### src/rtl/lsu_dmem_if.sv
// lsu_dmem_if: load/store unit between the memory stage and the data-memory port.
// Accepts one request per cycle, checks alignment, and issues word-aligned,
// byte-enabled requests through a single output register. Loads are tracked
// in an in-order FIFO; responses are aligned, extended and written back.
// Optional macro LSU_RSP_BYPASS_EN: when defined, the writeback outputs are
// driven combinationally in the response cycle instead of one cycle later.
//
// Handshakes: a transfer happens on a rising clk edge where valid && ready.
// The producer holds valid and payload stable until that edge; ready may
// depend combinationally on the consumer's state but never on valid.
module lsu_dmem_if #(
    parameter int N_BITS          = 32,
    parameter int RF_IDX_WIDTH    = 5,
    parameter int MAX_OUTSTANDING = 2
) (
    input  logic                    clk,
    input  logic                    rst_n,
    input  logic                    req_vld,
    output logic                    req_rdy,
    input  logic                    req_mtype,
    input  logic [1:0]              req_len,
    input  logic                    req_unsigned,
    input  logic [N_BITS-1:0]       req_addr,
    input  logic [N_BITS-1:0]       req_wdata,
    input  logic [RF_IDX_WIDTH-1:0] req_rd,
    output logic                    dmem_req_vld,
    input  logic                    dmem_req_rdy,
    output logic                    dmem_req_we,
    output logic [N_BITS-1:0]       dmem_req_addr,
    output logic [N_BITS/8-1:0]     dmem_req_be,
    output logic [N_BITS-1:0]       dmem_req_wdata,
    input  logic                    dmem_rsp_vld,
    input  logic [N_BITS-1:0]       dmem_rsp_rdata,
    output logic                    rf_wr_en,
    output logic [RF_IDX_WIDTH-1:0] rf_rd,
    output logic [N_BITS-1:0]       rf_wdata,
    output logic                    misalign_err,
    output logic                    busy
);

    localparam int BE_W  = N_BITS / 8;
    localparam int OFF_W = $clog2(BE_W);
    localparam int PTR_W = (MAX_OUTSTANDING > 1) ? $clog2(MAX_OUTSTANDING) : 1;
    localparam int CNT_W = $clog2(MAX_OUTSTANDING + 1);

    typedef struct packed {
        logic [RF_IDX_WIDTH-1:0] rd;
        logic [OFF_W-1:0]        off;
        logic [1:0]              len;
        logic                    uns;
    } trk_entry_t;

    trk_entry_t       trk_mem [MAX_OUTSTANDING];
    logic [PTR_W-1:0] wr_ptr;
    logic [PTR_W-1:0] rd_ptr;
    logic [CNT_W-1:0] trk_cnt;

    logic [OFF_W-1:0]  req_off;
    logic              misaligned;
    logic [BE_W-1:0]   be_next;
    logic [N_BITS-1:0] wdata_next;
    logic              accept;
    logic              push;
    logic              pop;
    trk_entry_t        head;
    logic [N_BITS-1:0] shifted;
    logic [N_BITS-1:0] size_mask;
    logic              sign_bit;
    logic [N_BITS-1:0] wb_data;

    assign req_off = req_addr[OFF_W-1:0];
    assign req_rdy = (!dmem_req_vld || dmem_req_rdy) &&
                     (trk_cnt != CNT_W'(MAX_OUTSTANDING));
    assign accept  = req_vld && req_rdy;
    assign push    = accept && !misaligned && !req_mtype;
    assign pop     = dmem_rsp_vld && (trk_cnt != '0);
    assign busy    = dmem_req_vld || (trk_cnt != '0);
    assign head    = trk_mem[rd_ptr];

    // Alignment check: the access must sit on its natural boundary and fit the bus.
    always_comb begin
        misaligned = 1'b0;
        case (req_len)
            2'b00:   misaligned = 1'b0;
            2'b01:   misaligned = req_addr[0];
            2'b10:   misaligned = (req_addr[1:0] != 2'b00);
            default: misaligned = (N_BITS == 32) || (req_addr[2:0] != 3'b000);
        endcase
    end

    // Byte enables and lane-replicated store data for the accepted request.
    always_comb begin
        be_next    = '0;
        wdata_next = req_wdata;
        case (req_len)
            2'b00: begin
                be_next    = BE_W'(1) << req_off;
                wdata_next = {BE_W{req_wdata[7:0]}};
            end
            2'b01: begin
                be_next    = BE_W'(2'b11) << req_off;
                wdata_next = {(N_BITS/16){req_wdata[15:0]}};
            end
            2'b10: begin
                be_next    = BE_W'(4'hF) << req_off;
                wdata_next = {(N_BITS/32){req_wdata[31:0]}};
            end
            default: begin
                be_next    = '1;
                wdata_next = req_wdata;
            end
        endcase
    end

    // Output register: load on an aligned acceptance, drop once the memory takes it.
    always_ff @(posedge clk or negedge rst_n) begin
        if (!rst_n) begin
            dmem_req_vld   <= 1'b0;
            dmem_req_we    <= 1'b0;
            dmem_req_addr  <= '0;
            dmem_req_be    <= '0;
            dmem_req_wdata <= '0;
        end else if (accept && !misaligned) begin
            dmem_req_vld   <= 1'b1;
            dmem_req_we    <= req_mtype;
            dmem_req_addr  <= {req_addr[N_BITS-1:OFF_W], {OFF_W{1'b0}}};
            dmem_req_be    <= be_next;
            dmem_req_wdata <= wdata_next;
        end else if (dmem_req_rdy) begin
            dmem_req_vld   <= 1'b0;
        end
    end

    // Misalignment pulse, one cycle after the offending request is accepted.
    always_ff @(posedge clk or negedge rst_n) begin
        if (!rst_n) misalign_err <= 1'b0;
        else        misalign_err <= accept && misaligned;
    end

    // In-order load tracker: push on aligned load acceptance, pop on each response.
    always_ff @(posedge clk or negedge rst_n) begin
        if (!rst_n) begin
            wr_ptr  <= '0;
            rd_ptr  <= '0;
            trk_cnt <= '0;
            for (int i = 0; i < MAX_OUTSTANDING; i++) trk_mem[i] <= '0;
        end else begin
            if (push) begin
                trk_mem[wr_ptr] <= '{rd: req_rd, off: req_off, len: req_len, uns: req_unsigned};
                wr_ptr <= (wr_ptr == PTR_W'(MAX_OUTSTANDING - 1)) ? '0 : wr_ptr + 1'b1;
            end
            if (pop) begin
                rd_ptr <= (rd_ptr == PTR_W'(MAX_OUTSTANDING - 1)) ? '0 : rd_ptr + 1'b1;
            end
            if (push && !pop)      trk_cnt <= trk_cnt + 1'b1;
            else if (!push && pop) trk_cnt <= trk_cnt - 1'b1;
        end
    end

    // Load data: shift the addressed bytes down, trim to size, then extend.
    always_comb begin
        shifted   = dmem_rsp_rdata >> {head.off, 3'b000};
        size_mask = '0;
        sign_bit  = 1'b0;
        case (head.len)
            2'b00:   begin size_mask[7:0]  = '1; sign_bit = shifted[7];        end
            2'b01:   begin size_mask[15:0] = '1; sign_bit = shifted[15];       end
            2'b10:   begin size_mask[31:0] = '1; sign_bit = shifted[31];       end
            default: begin size_mask       = '1; sign_bit = shifted[N_BITS-1]; end
        endcase
        wb_data = shifted & size_mask;
        if (!head.uns && sign_bit) wb_data = wb_data | ~size_mask;
    end

`ifdef LSU_RSP_BYPASS_EN
    // Zero-latency writeback straight from the response and the tracker head.
    assign rf_wr_en = pop && (head.rd != '0);
    assign rf_rd    = head.rd;
    assign rf_wdata = wb_data;
`else
    // Registered writeback; x0 destinations still pop but never write.
    always_ff @(posedge clk or negedge rst_n) begin
        if (!rst_n) begin
            rf_wr_en <= 1'b0;
            rf_rd    <= '0;
            rf_wdata <= '0;
        end else begin
            rf_wr_en <= pop && (head.rd != '0);
            if (pop) begin
                rf_rd    <= head.rd;
                rf_wdata <= wb_data;
            end
        end
    end
`endif

endmodule
### config.mk
export PLATFORM = ihp-sg13g2
export DESIGN_NAME = lsu_dmem_if
export DESIGN_NICKNAME = d
export VERILOG_FILES = /design/src/rtl/lsu_dmem_if.sv
export SDC_FILE = /design/constraint.sdc
export NUM_CORES = 1
export LEC_CHECK = 0
export BUFFER_PORTS_ARGS = -buffer_cell sg13g2_buf_4
export CAP_MARGIN = 10
export CORE_AREA = 30 30 159 213
export DETAILED_ROUTE_END_ITERATION = 16
export DIE_AREA = 0 0 189 243
export GPL_ROUTABILITY_DRIVEN = 0
export GPL_TIMING_DRIVEN = 0
export PLACE_DENSITY_LB_ADDON = 0.12
export SYNTH_ARGS = -nofsm -noshare
export SYNTH_HDL_FRONTEND = slang
export SYNTH_SLANG_ARGS = --single-unit
### constraint.sdc
create_clock -name clk -period 1.6 [get_ports clk]
set_input_delay 0.32 -clock clk [delete_from_list [all_inputs] [get_ports clk]]
set_output_delay 0.32 -clock clk [all_outputs]
set_load 0.01 [all_outputs]
==> metrics.cfg, run 1 <==
[global_route]
grt_use_total = 0.0968
grt_max_degree = 17
overflow = 0
antenna_found_initial = 0
grt_pass1_vias = 6313
grt_first_pass_wirelength_microns = 48800

[logic_synthesis]
yosysMostFrequentCell = dfrbpq_1
synth_top_area_share = 0.543
synth_comb_area_leader = multiplexers
synthMuxAreaShare = 0.158
synthesis.instances = 622
yosys_warnings = 1
synth.distinct_cells = 26
synth.yosys.seq_area_share = 0.543
synth_top_cells_by_area = dfrbpq_1 54%, mux2_1 16%, nor2b_1 4.1%
ys_ff_latch = 131
synth_simple_gate_area_frac = 0.127
syn_area_sq_mm = 0.0118
yosys.area.top_type = dfrbpq_1
synth_top_flop_cell = dfrbpq_1
synthTopCellsByCount = 131 x dfrbpq_1, 102 x mux2_1, 58 x nand2_1
synth_compound_area_frac = 0.110
synth_xor_area_frac = 0.00492
synth_area_per_cell_sq_um = 19.0

[cells_and_area]
diodes = 0
num-fill-cells = 987
multi_input_area_sq_mm = 0.00475
layout.cells.non_filler = 955
drive_above_1_share = 0.320
syn2layout_area_growth_pct = 43.8
final_nets = 1064
seq_area_sq_mm = 0.00642

[route]
firstDrtPassIters = 5
dr_wl_metal3_microns = 14500
drtIter0Drc = 425
vias = 6003
drtAntennaViolNets = 0
avgViaCountPerCell = 6.29
wl_metal4_microns = 1410
routedWlPerCell_microns = 35.0
routed_wl_microns = 33400
drc = 0
drt-metal2-wl_microns = 17500

[clocking]
htreeDepth = 5
numCtsBuffers = 49
cts_tree = done
postCtsHoldBufs = 0
root_buffer = buf_8
cts.clk_slew.worst_paths_ns = 0.02
cts_buffer_depth = 3
clock_sinks = 131
clk_latency_ns = 0.37

[worst_setup_path]
start_kind = register
r2r_setup_slack_ns = 0.08
crit_required_ns = 1.83
r2r_start = rd_ptr
reg2reg_depth = 10
r2r_end = rf_wdata[27]
cp.arrival_ns = 1.75
crit_fanout = 8
end_kind = register
crit_type = register to register

[power]
pwr-share-comb = 0.310
netSwitchingFraction = 0.247
p_leak_uw = 0.566
p_switching_uw = 3870
power.density_mw_per_mm2 = 921
pwr-share-seq = 0.423
ir_drop_uv = 18300
p_int_uw = 11800
total_power_uw = 15600
clockPowerShare = 0.267

[hold_path]
min_from = dmem_rsp_vld
worstHoldPathCells = 2
hp-class = primary input to register
hold_end = trk_cnt[1]

[timing]
setup_viol = 0
rsz0062_at_grt = false
maxSlewViolCount = 0
period_share = 0.948
fmax_mhz = 659
min_period_ns = 1.52
skew_ns = 0.0116
drv_fanout = 1
worst_slew_pin_slew_ns = 0.274
hold_viol_final = 0
slew_headroom = 0.891

[die]
rows = 48
nWellTaps = 0
start_util = 0.506
dieHeight_microns = 243
io_pins = 221
floorplan.core_area_sq_mm = 0.0233
dieArea_sq_mm = 0.0459
die_width_microns = 189

[run]
maxCapViolCount = 0

[run_status]
violations = max-fanout violations
status = finished, violations left

[placed_design]
hpwl_microns = 27300
port_buffers = 215
place_inst = 899

-- critical path, stage by stage, from the launching register on --
cell and delay, ns:
dfrbpq_1 0.18, buf_8 0.09, mux2_1 0.13, buf_4 0.12, mux2_1 0.17, mux2_2 0.16, a221oi_1 0.14, buf_4 0.15
buf_8 0.08, buf_4 0.10, a221oi_1 0.07
-- worst max path at each step --
stage,start,to,cells past startpoint
2_1_floorplan,rd_ptr,rf_wdata[28],9
3_3_place_gp,req_addr[1],trk_mem[17],7
3_5_place_dp,req_len[1],dmem_req_wdata[10],10
4_1_cts,rd_ptr,rf_wdata[27],10
5_1_grt,rd_ptr,rf_wdata[27],10
6_report,rd_ptr,rf_wdata[27],10
-- registers in the layout, indices dropped and copies added, names as in the netlist --
name            flops
trk_mem            20
dmem_req_we         1
rd_ptr              1
wr_ptr              1
dmem_req_addr      30
rf_wdata           32
dmem_req_wdata     32
rf_wr_en            1
misalign_err        1
trk_cnt             2
dmem_req_be         4
rf_rd               5
dmem_req_vld        1
-- cell families (layout without fill, tap and decap cells) --
family / Yosys count / in the layout
AOI/OAI and AO/OA: 125 / 125
xor gates and xnor gates: 4 / 4
buffers and inverters: 82 / 414
DFF: 131 / 131
muxes: 103 / 103
other: 1 / 2
and+or+nand+nor: 176 / 176
-- layout make-up --
cell class                      instances  share of cell area
Timing Repair Buffer                  280               0.214
Clock inverter                          3            0.000961
Buffer                                 53              0.0293
Sequential cell                       131               0.378
Inverter                               29             0.00929
Multi-Input combinational cell        408               0.280
Tie cell                                2            0.000855
Clock buffer                           49              0.0885
-- cell usage in the layout, fill, tap and decap left out --
cell        n
a21o_1      3
a21oi_1    42
a21oi_2     1
a221oi_1   27
a22oi_1     6
and2_1     10
buf_1      81
buf_16     16
buf_2      25
buf_4     225
buf_8      35
dfrbpq_1  131
inv_1      32
mux2_1    102
mux2_2      1
nand2_1    58
nand2b_1    4
nand3b_1    4
nor2_1     13
nor2b_1    54
nor3_1     24
nor3_2      3
nor4_1      4
o21ai_1    46
or2_1       2
tielo       2
xnor2_1     3
xor2_1      1
-- stage by stage --
stage	setup TNS, ns	hold slack [ns]	util	setup slack (ns)	cell area (sq um)
6_report	0	0.139	0.728	0.0826	17000
5_1_grt	0	0.105	0.728	0.00232	17000
3_3_place_gp	0	0.276	0.640	0.0723	14900
3_5_place_dp	-8.32	0.279	0.659	-0.354	15400
2_1_floorplan	0	0.265	-	0.270	11800
4_1_cts	0	0.116	0.725	0.0000109	16900
-- power by group through the flow --
stage | Clock [uW] | Sequential [uW] | Combinational [uW]
final | 4170 | 6620 | 4850
after global routing | 4380 | 6720 | 5250
after CTS | 4200 | 6620 | 4800
after detailed placement | 0 | 6630 | 4770
after global placement | 0 | 6600 | 4490
after floorplan | 0 | 6680 | 2430
-- repair_timing --
item | in CTS | in global routing
resized for setup | 5 | 14
setup buffers | 1 | 3
setup endpoints to repair | 33 | 41
pin swaps | 1 | 2
-- layer usage --
metal	vias up	part of all wire	track usage
Metal3	219	0.43	0.148
Metal4	0	0.042	0.00293
Metal5	-	0	0
Metal1	2943	-	-
Metal2	2841	0.52	0.249
Power figures use the tool's default switching activity.
==> run 2: changes to the inputs <==
==> constraint.sdc (replaced) <==
create_clock -name clk -period 1.5 [get_ports clk]
set_input_delay 0.3 -clock clk [delete_from_list [all_inputs] [get_ports clk]]
set_output_delay 0.3 -clock clk [all_outputs]
set_load 0.01 [all_outputs]
==> run 2 against run 1 <==
  * The run still ends with max-fanout violations unresolved
  * Power up 7.7%
  * Non-clock buffer count grew 2
  * Largest cell class unchanged
  * Largest power group unchanged
  * Clock power up 6.7%
  * Cell area rose by 0.60%
  * Flip-flop and latch count is the same
  * Hold slack got worse by 0.020 ns
  * Wire length grew 0.63%
  * Count of clock-buffer cells in the layout unchanged
  * Global-route usage barely moved
  * Sequential share of layout area fell by 0.21 points
  * Highest routed layer unchanged
  * Critical path depth shrank 1
  * Utilization up 0.44 points
==> metrics.cfg, run 2 (synthesized netlist as in run 1, its figures left out) <==
[timing]
maxSlewViolCount = 0
fin_tns_setup_ns = 0
skew_ns = 0.0114
setup_viol = 0
hold_viol_final = 0
fmax_mhz = 695
slew_headroom = 0.892
worst_slew_pin_slew_ns = 0.272
min_period_ns = 1.44
drv_fanout = 1
period_share = 0.959

[worst_setup_path]
crit_required_ns = 1.73
end_kind = register
start_kind = register
cp.arrival_ns = 1.67
crit_type = register to register
reg2reg_depth = 9
crit_fanout = 8

[cells_and_area]
seq_area_sq_mm = 0.00642
fin_area_sq_mm = 0.0171
drive_above_1_share = 0.329
final_util = 0.732
reg_top3 = dmem_req_wdata: 32 flops, rf_wdata: 32 flops, dmem_req_addr: 30 flops
diodes = 0
num-fill-cells = 976
layout.cells.non_filler = 957
final_common_cell = buf_4
layout_common_cells = 229 x buf_4, 130 x dfrbpq_1, 102 x mux2_1
final_nets = 1066
multi_input_area_sq_mm = 0.00478
syn2layout_area_growth_pct = 44.7

[global_route]
grt_pass1_vias = 6335
grt_first_pass_wirelength_microns = 49000
grt_use_total = 0.0973
grt_max_degree = 17
overflow = 0
antenna_found_initial = 0

[clocking]
cts.clk_slew.worst_paths_ns = 0.02
numCtsBuffers = 49
cts_buffer_depth = 3
clock_sinks = 131
htreeDepth = 5
clk_latency_ns = 0.37
cts_tree = done
root_buffer = buf_8

[hold_path]
worstHoldPathCells = 2
hp-class = primary input to register

[route]
routedWlPerCell_microns = 35.1
drc = 0
drtIter0Drc = 438
firstDrtPassIters = 4
avgViaCountPerCell = 6.34
drt-metal2-wl_microns = 17400
wl_metal4_microns = 1730
routed_wl_microns = 33600
vias = 6068
dr_wl_metal3_microns = 14500
drtAntennaViolNets = 0

[placed_design]
place_inst = 899
hpwl_microns = 27300
dpl_cell_area_sq_mm = 0.0154
port_buffers = 215

[power]
power.density_mw_per_mm2 = 986
p_leak_uw = 0.563
ir_drop_uv = 19500
total_power_uw = 16900

[die]
rows = 48
io_pins = 221
dieHeight_microns = 243
nWellTaps = 0
start_util = 0.506
dieArea_sq_mm = 0.0459
die_width_microns = 189
floorplan.core_area_sq_mm = 0.0233

[run_status]
violations = max-fanout violations
status = finished, violations left

[run]
maxCapViolCount = 0

run 2: changes by cell type in the layout (fill, tap and decap cells not counted), moves of 4 or more:
cell	delta
buf_2	-5
nor2b_1	-4
buf_4	+4
nor2b_2	+4
run 2: through the flow:
| step | setup slack (ns) | hold slack, ns |
|---|---|---|
| floorplan | 0.170 | 0.265 |
| global placement | -0.00774 | 0.276 |
| detailed placement | -0.434 | 0.279 |
| CTS | 0.0104 | 0.0955 |
| global route | -0.0102 | 0.0852 |
| finish | 0.0611 | 0.119 |
run 2: worst paths after layout:
| path | start | to | slack [ns] |
|---|---|---|---|
| setup / recovery | rd_ptr | rf_wdata[27] | 0.06 |
| hold reg to reg | dmem_req_wdata[8] | dmem_req_wdata[8] | 0.28 |
| max in group asynchronous | rst_n | trk_mem[10] | 0.59 |
| min in group asynchronous | rst_n | trk_cnt[1] | 0.31 |
| hold / removal | dmem_rsp_vld | trk_cnt[1] | 0.12 |
| setup reg to reg | rd_ptr | rf_wdata[27] | 0.06 |
run 2: layout make-up:
type	count	area share
multi-input cells	408	0.280
clock inverters	3	0.000956
flip-flops and latches	131	0.376
repair buffers	283	0.217
inverters	29	0.00924
tie cells	2	0.000849
clock buffers	49	0.0880
plain buffers	52	0.0289
run 2: worst max-delay path, stage by stage (launching register included):
cell and delay, ns:
dfrbpq_2 0.23, mux2_1 0.19, buf_8 0.09, mux2_1 0.13
mux2_2 0.15, a221oi_1 0.15, buf_4 0.14, buf_8 0.08
buf_8 0.07, a221oi_1 0.07
run 2: repair_timing:
action,CTS,global route
pin swaps,3,5
resized for setup,18,21
endpoints found under the setup margin,42,48
hold buffers,0,0
setup buffers,4,3
run 2: metal layers:
layer,track usage,up-vias,share of wire
Metal5,0,-,0
Metal4,0.00254,0,0.052
Metal3,0.148,235,0.43
Metal2,0.251,2882,0.52
Metal1,-,2951,-
run 2: where the power goes:
group	internal, uW	total [uW]	switching (uW)
logic	3000	5320	2320
clock network	3160	4450	1290
registers	6520	7080	559
total	12700	16900	4170
==> run 3: changes to the inputs <==
--- a/config.mk
+++ b/config.mk
@@ -5,11 +5,12 @@
 export SDC_FILE = /design/constraint.sdc
 export NUM_CORES = 1
 export LEC_CHECK = 0
+export ABC_AREA = 1
 export BUFFER_PORTS_ARGS = -buffer_cell sg13g2_buf_4
 export CAP_MARGIN = 10
-export CORE_AREA = 30 30 159 213
+export CORE_AREA = 30 30 170 229
 export DETAILED_ROUTE_END_ITERATION = 16
-export DIE_AREA = 0 0 189 243
+export DIE_AREA = 0 0 200 259
 export GPL_ROUTABILITY_DRIVEN = 0
 export GPL_TIMING_DRIVEN = 0
 export PLACE_DENSITY_LB_ADDON = 0.12
==> constraint.sdc (replaced) <==
create_clock -name clk -period 1.75 [get_ports clk]
set_input_delay 0.35 -clock clk [delete_from_list [all_inputs] [get_ports clk]]
set_output_delay 0.35 -clock clk [all_outputs]
set_load 0.01 [all_outputs]
==> run 3 against run 2 <==
  * Wire length decreased by 0.80%
  * Highest routed layer unchanged
  * Sequential power down 6.9%
  * Power is 7.8% lower
  * Cell count grew 2.1%
  * The run still ends with max-fanout violations unresolved
  * Via count decreased by 4.4%
  * Sequential share of layout area grew 1.2 points
  * Register-to-register slack improved by 0.05 ns
  * Utilization decreased by 13 points
==> metrics.cfg, run 3 <==
[global_route]
grt_max_degree = 17
grt_first_pass_wirelength_microns = 47400
grt_pass1_vias = 6041
grt_use_total = 0.0848
antenna_found_initial = 0
overflow = 0

[clocking]
numCtsBuffers = 49
clk_latency_ns = 0.36
postCtsHoldBufs = 0
clock_sinks = 131
cts_tree = done
htreeDepth = 5
cts_buffer_depth = 3
root_buffer = buf_8
cts.clk_slew.worst_paths_ns = 0.03

[die]
die_width_microns = 200
floorplan.core_area_sq_mm = 0.0275
start_util = 0.413
dieHeight_microns = 259
io_pins = 221
dieArea_sq_mm = 0.0518
nWellTaps = 0
rows = 52

[cells_and_area]
syn2layout_area_growth_pct = 45.9
final_util = 0.603
diodes = 0
layout_common_cells = 221 x buf_4, 131 x dfrbpq_1, 99 x nand2_1
num-fill-cells = 1406
final_nets = 1086
drive_above_1_share = 0.324
multi_input_area_sq_mm = 0.00414
reg_top3 = dmem_req_wdata: 32 flops, rf_wdata: 32 flops, dmem_req_addr: 30 flops
seq_area_sq_mm = 0.00642
final_common_cell = buf_4

[timing]
skew_ns = 0.00631
slew_headroom = 0.844
period_share = 0.962
hold_viol_final = 0
drv_fanout = 1
min_period_ns = 1.68
rsz0062_at_grt = false
fin_tns_setup_ns = 0
fin_ws_ns = 0.0664
fmax_mhz = 594
worst_slew_pin_slew_ns = 0.392
setup_viol = 0
maxSlewViolCount = 0

[worst_setup_path]
crit_path_top_delay_cell = buf_1
crit_type = primary input to register
cp.arrival_ns = 1.93
crit_path_frequent_cell = buf_1
start_kind = primary input
crit_required_ns = 2.00
end_kind = register
crit_fanout = 8
worstPathCellList = buf_4 > buf_1 > a21oi_1 > a22oi_1 > nand2_2 > buf_2 > buf_1 > buf_2 > buf_1 > a21oi_1 > a21o_1
cpPeakStageDelay_ns = 0.22

[route]
drtIter0Drc = 290
vias = 5804
drtAntennaViolNets = 0
routedWlPerCell_microns = 34.1
firstDrtPassIters = 4
avgViaCountPerCell = 5.94
routed_wl_microns = 33300
drc = 0

[placed_design]
port_buffers = 217
hpwl_microns = 27700
post-place-ws_ns = -0.295

[logic_synthesis]
synth.yosys.seq_area_share = 0.566
yosys_warnings = 1
synth_top_cells_by_area = dfrbpq_1 57%, mux2_1 7.8%, nand2_1 6.3%
ys_ff_latch = 131
yosys.area.top_type = dfrbpq_1
synthTopCellsByCount = 131 x dfrbpq_1, 99 x nand2_1, 73 x a21oi_1
synth_area_per_cell_sq_um = 17.8
syn_area_sq_mm = 0.0113
synth_top_area_share = 0.566
synth.distinct_cells = 31
synthesis.instances = 638
synth_top_flop_cell = dfrbpq_1
yosysMostFrequentCell = dfrbpq_1

[run]
maxCapViolCount = 0

[run_status]
status = finished, violations left
violations = max-fanout violations

[power]
ir_drop_uv = 12500
p_leak_uw = 0.835
power.density_mw_per_mm2 = 939

[hold_path]
hp-class = primary input to register

run 3: cell type report:
type                    count  area share
plain buffers              42      0.0286
clock buffers              49      0.0909
clock inverters             3    0.000987
inverters                  51      0.0182
multi-input cells         413       0.250
flip-flops and latches    131       0.388
tie cells                   2    0.000877
repair buffers            286       0.222
run 3: cells by family (layout without fill, tap and decap cells):
logic type | count (synthesis) | in the layout | synth area share
buf+inv | 93 | 431 | 0.0680
xor+xnor | 5 | 5 | 0.00640
mux | 49 | 49 | 0.0784
flops | 131 | 131 | 0.566
simple gates | 182 | 182 | 0.126
other cells | 1 | 2 | 0.000640
compound gates | 177 | 177 | 0.155
run 3: through the flow:
stage	cells	hold WS, ns	power, uW	area, sq um
floorplan	639	0.266	8980	11300
global placement	856	0.276	11400	14500
detailed placement	917	0.279	11700	14900
CTS	969	0.129	15600	16500
global route	977	0.131	16300	16500
finish	977	0.151	15500	16500
run 3: path summary, 6_finish.rpt:
path	startpoint	slack, ns	to	depth (start not counted)
min in group asynchronous	rst_n	0.33	dmem_req_addr[6]	2
setup reg to reg	rd_ptr	0.11	rf_wdata[3]	14
setup / recovery	req_len[1]	0.07	dmem_req_wdata[11]	11
hold / removal	dmem_req_rdy	0.15	dmem_req_vld	2
max in group asynchronous	rst_n	0.66	dmem_req_wdata[0]	5
hold reg to reg	trk_mem[11]	0.29	trk_mem[11]	2
run 3: report_power, final:
| part | switching, uW | total (uW) | internal (uW) |
|---|---|---|---|
| Combinational | 2470 | 5120 | 2650 |
| Sequential | 529 | 6590 | 6060 |
| Clock | 1120 | 3830 | 2710 |
run 3: worst max-delay path: cells and delay by family:
kind	cells	cell delay, ns
buffers and inverters	6	0.89
AOI/OAI and AO/OA	4	0.56
and+or+nand+nor	1	0.13
run 3: timing repair:
action / in CTS / in global routing
resized for setup: 5 / 5
setup buffers: 0 / 8
pin swaps: 1 / 3
endpoints found under the setup margin: 13 / 20
run 3: layer usage:
| layer | vias to the layer above | global-route usage | wire (microns) | part of all wire |
|---|---|---|---|---|
| Metal3 | 165 | 0.139 | 15600 | 0.47 |
| Metal1 | 2926 | - | - | - |
| Metal2 | 2713 | 0.206 | 16600 | 0.50 |
| Metal4 | 0 | 0.000946 | 1060 | 0.032 |
| Metal5 | - | 0 | 0 | 0 |
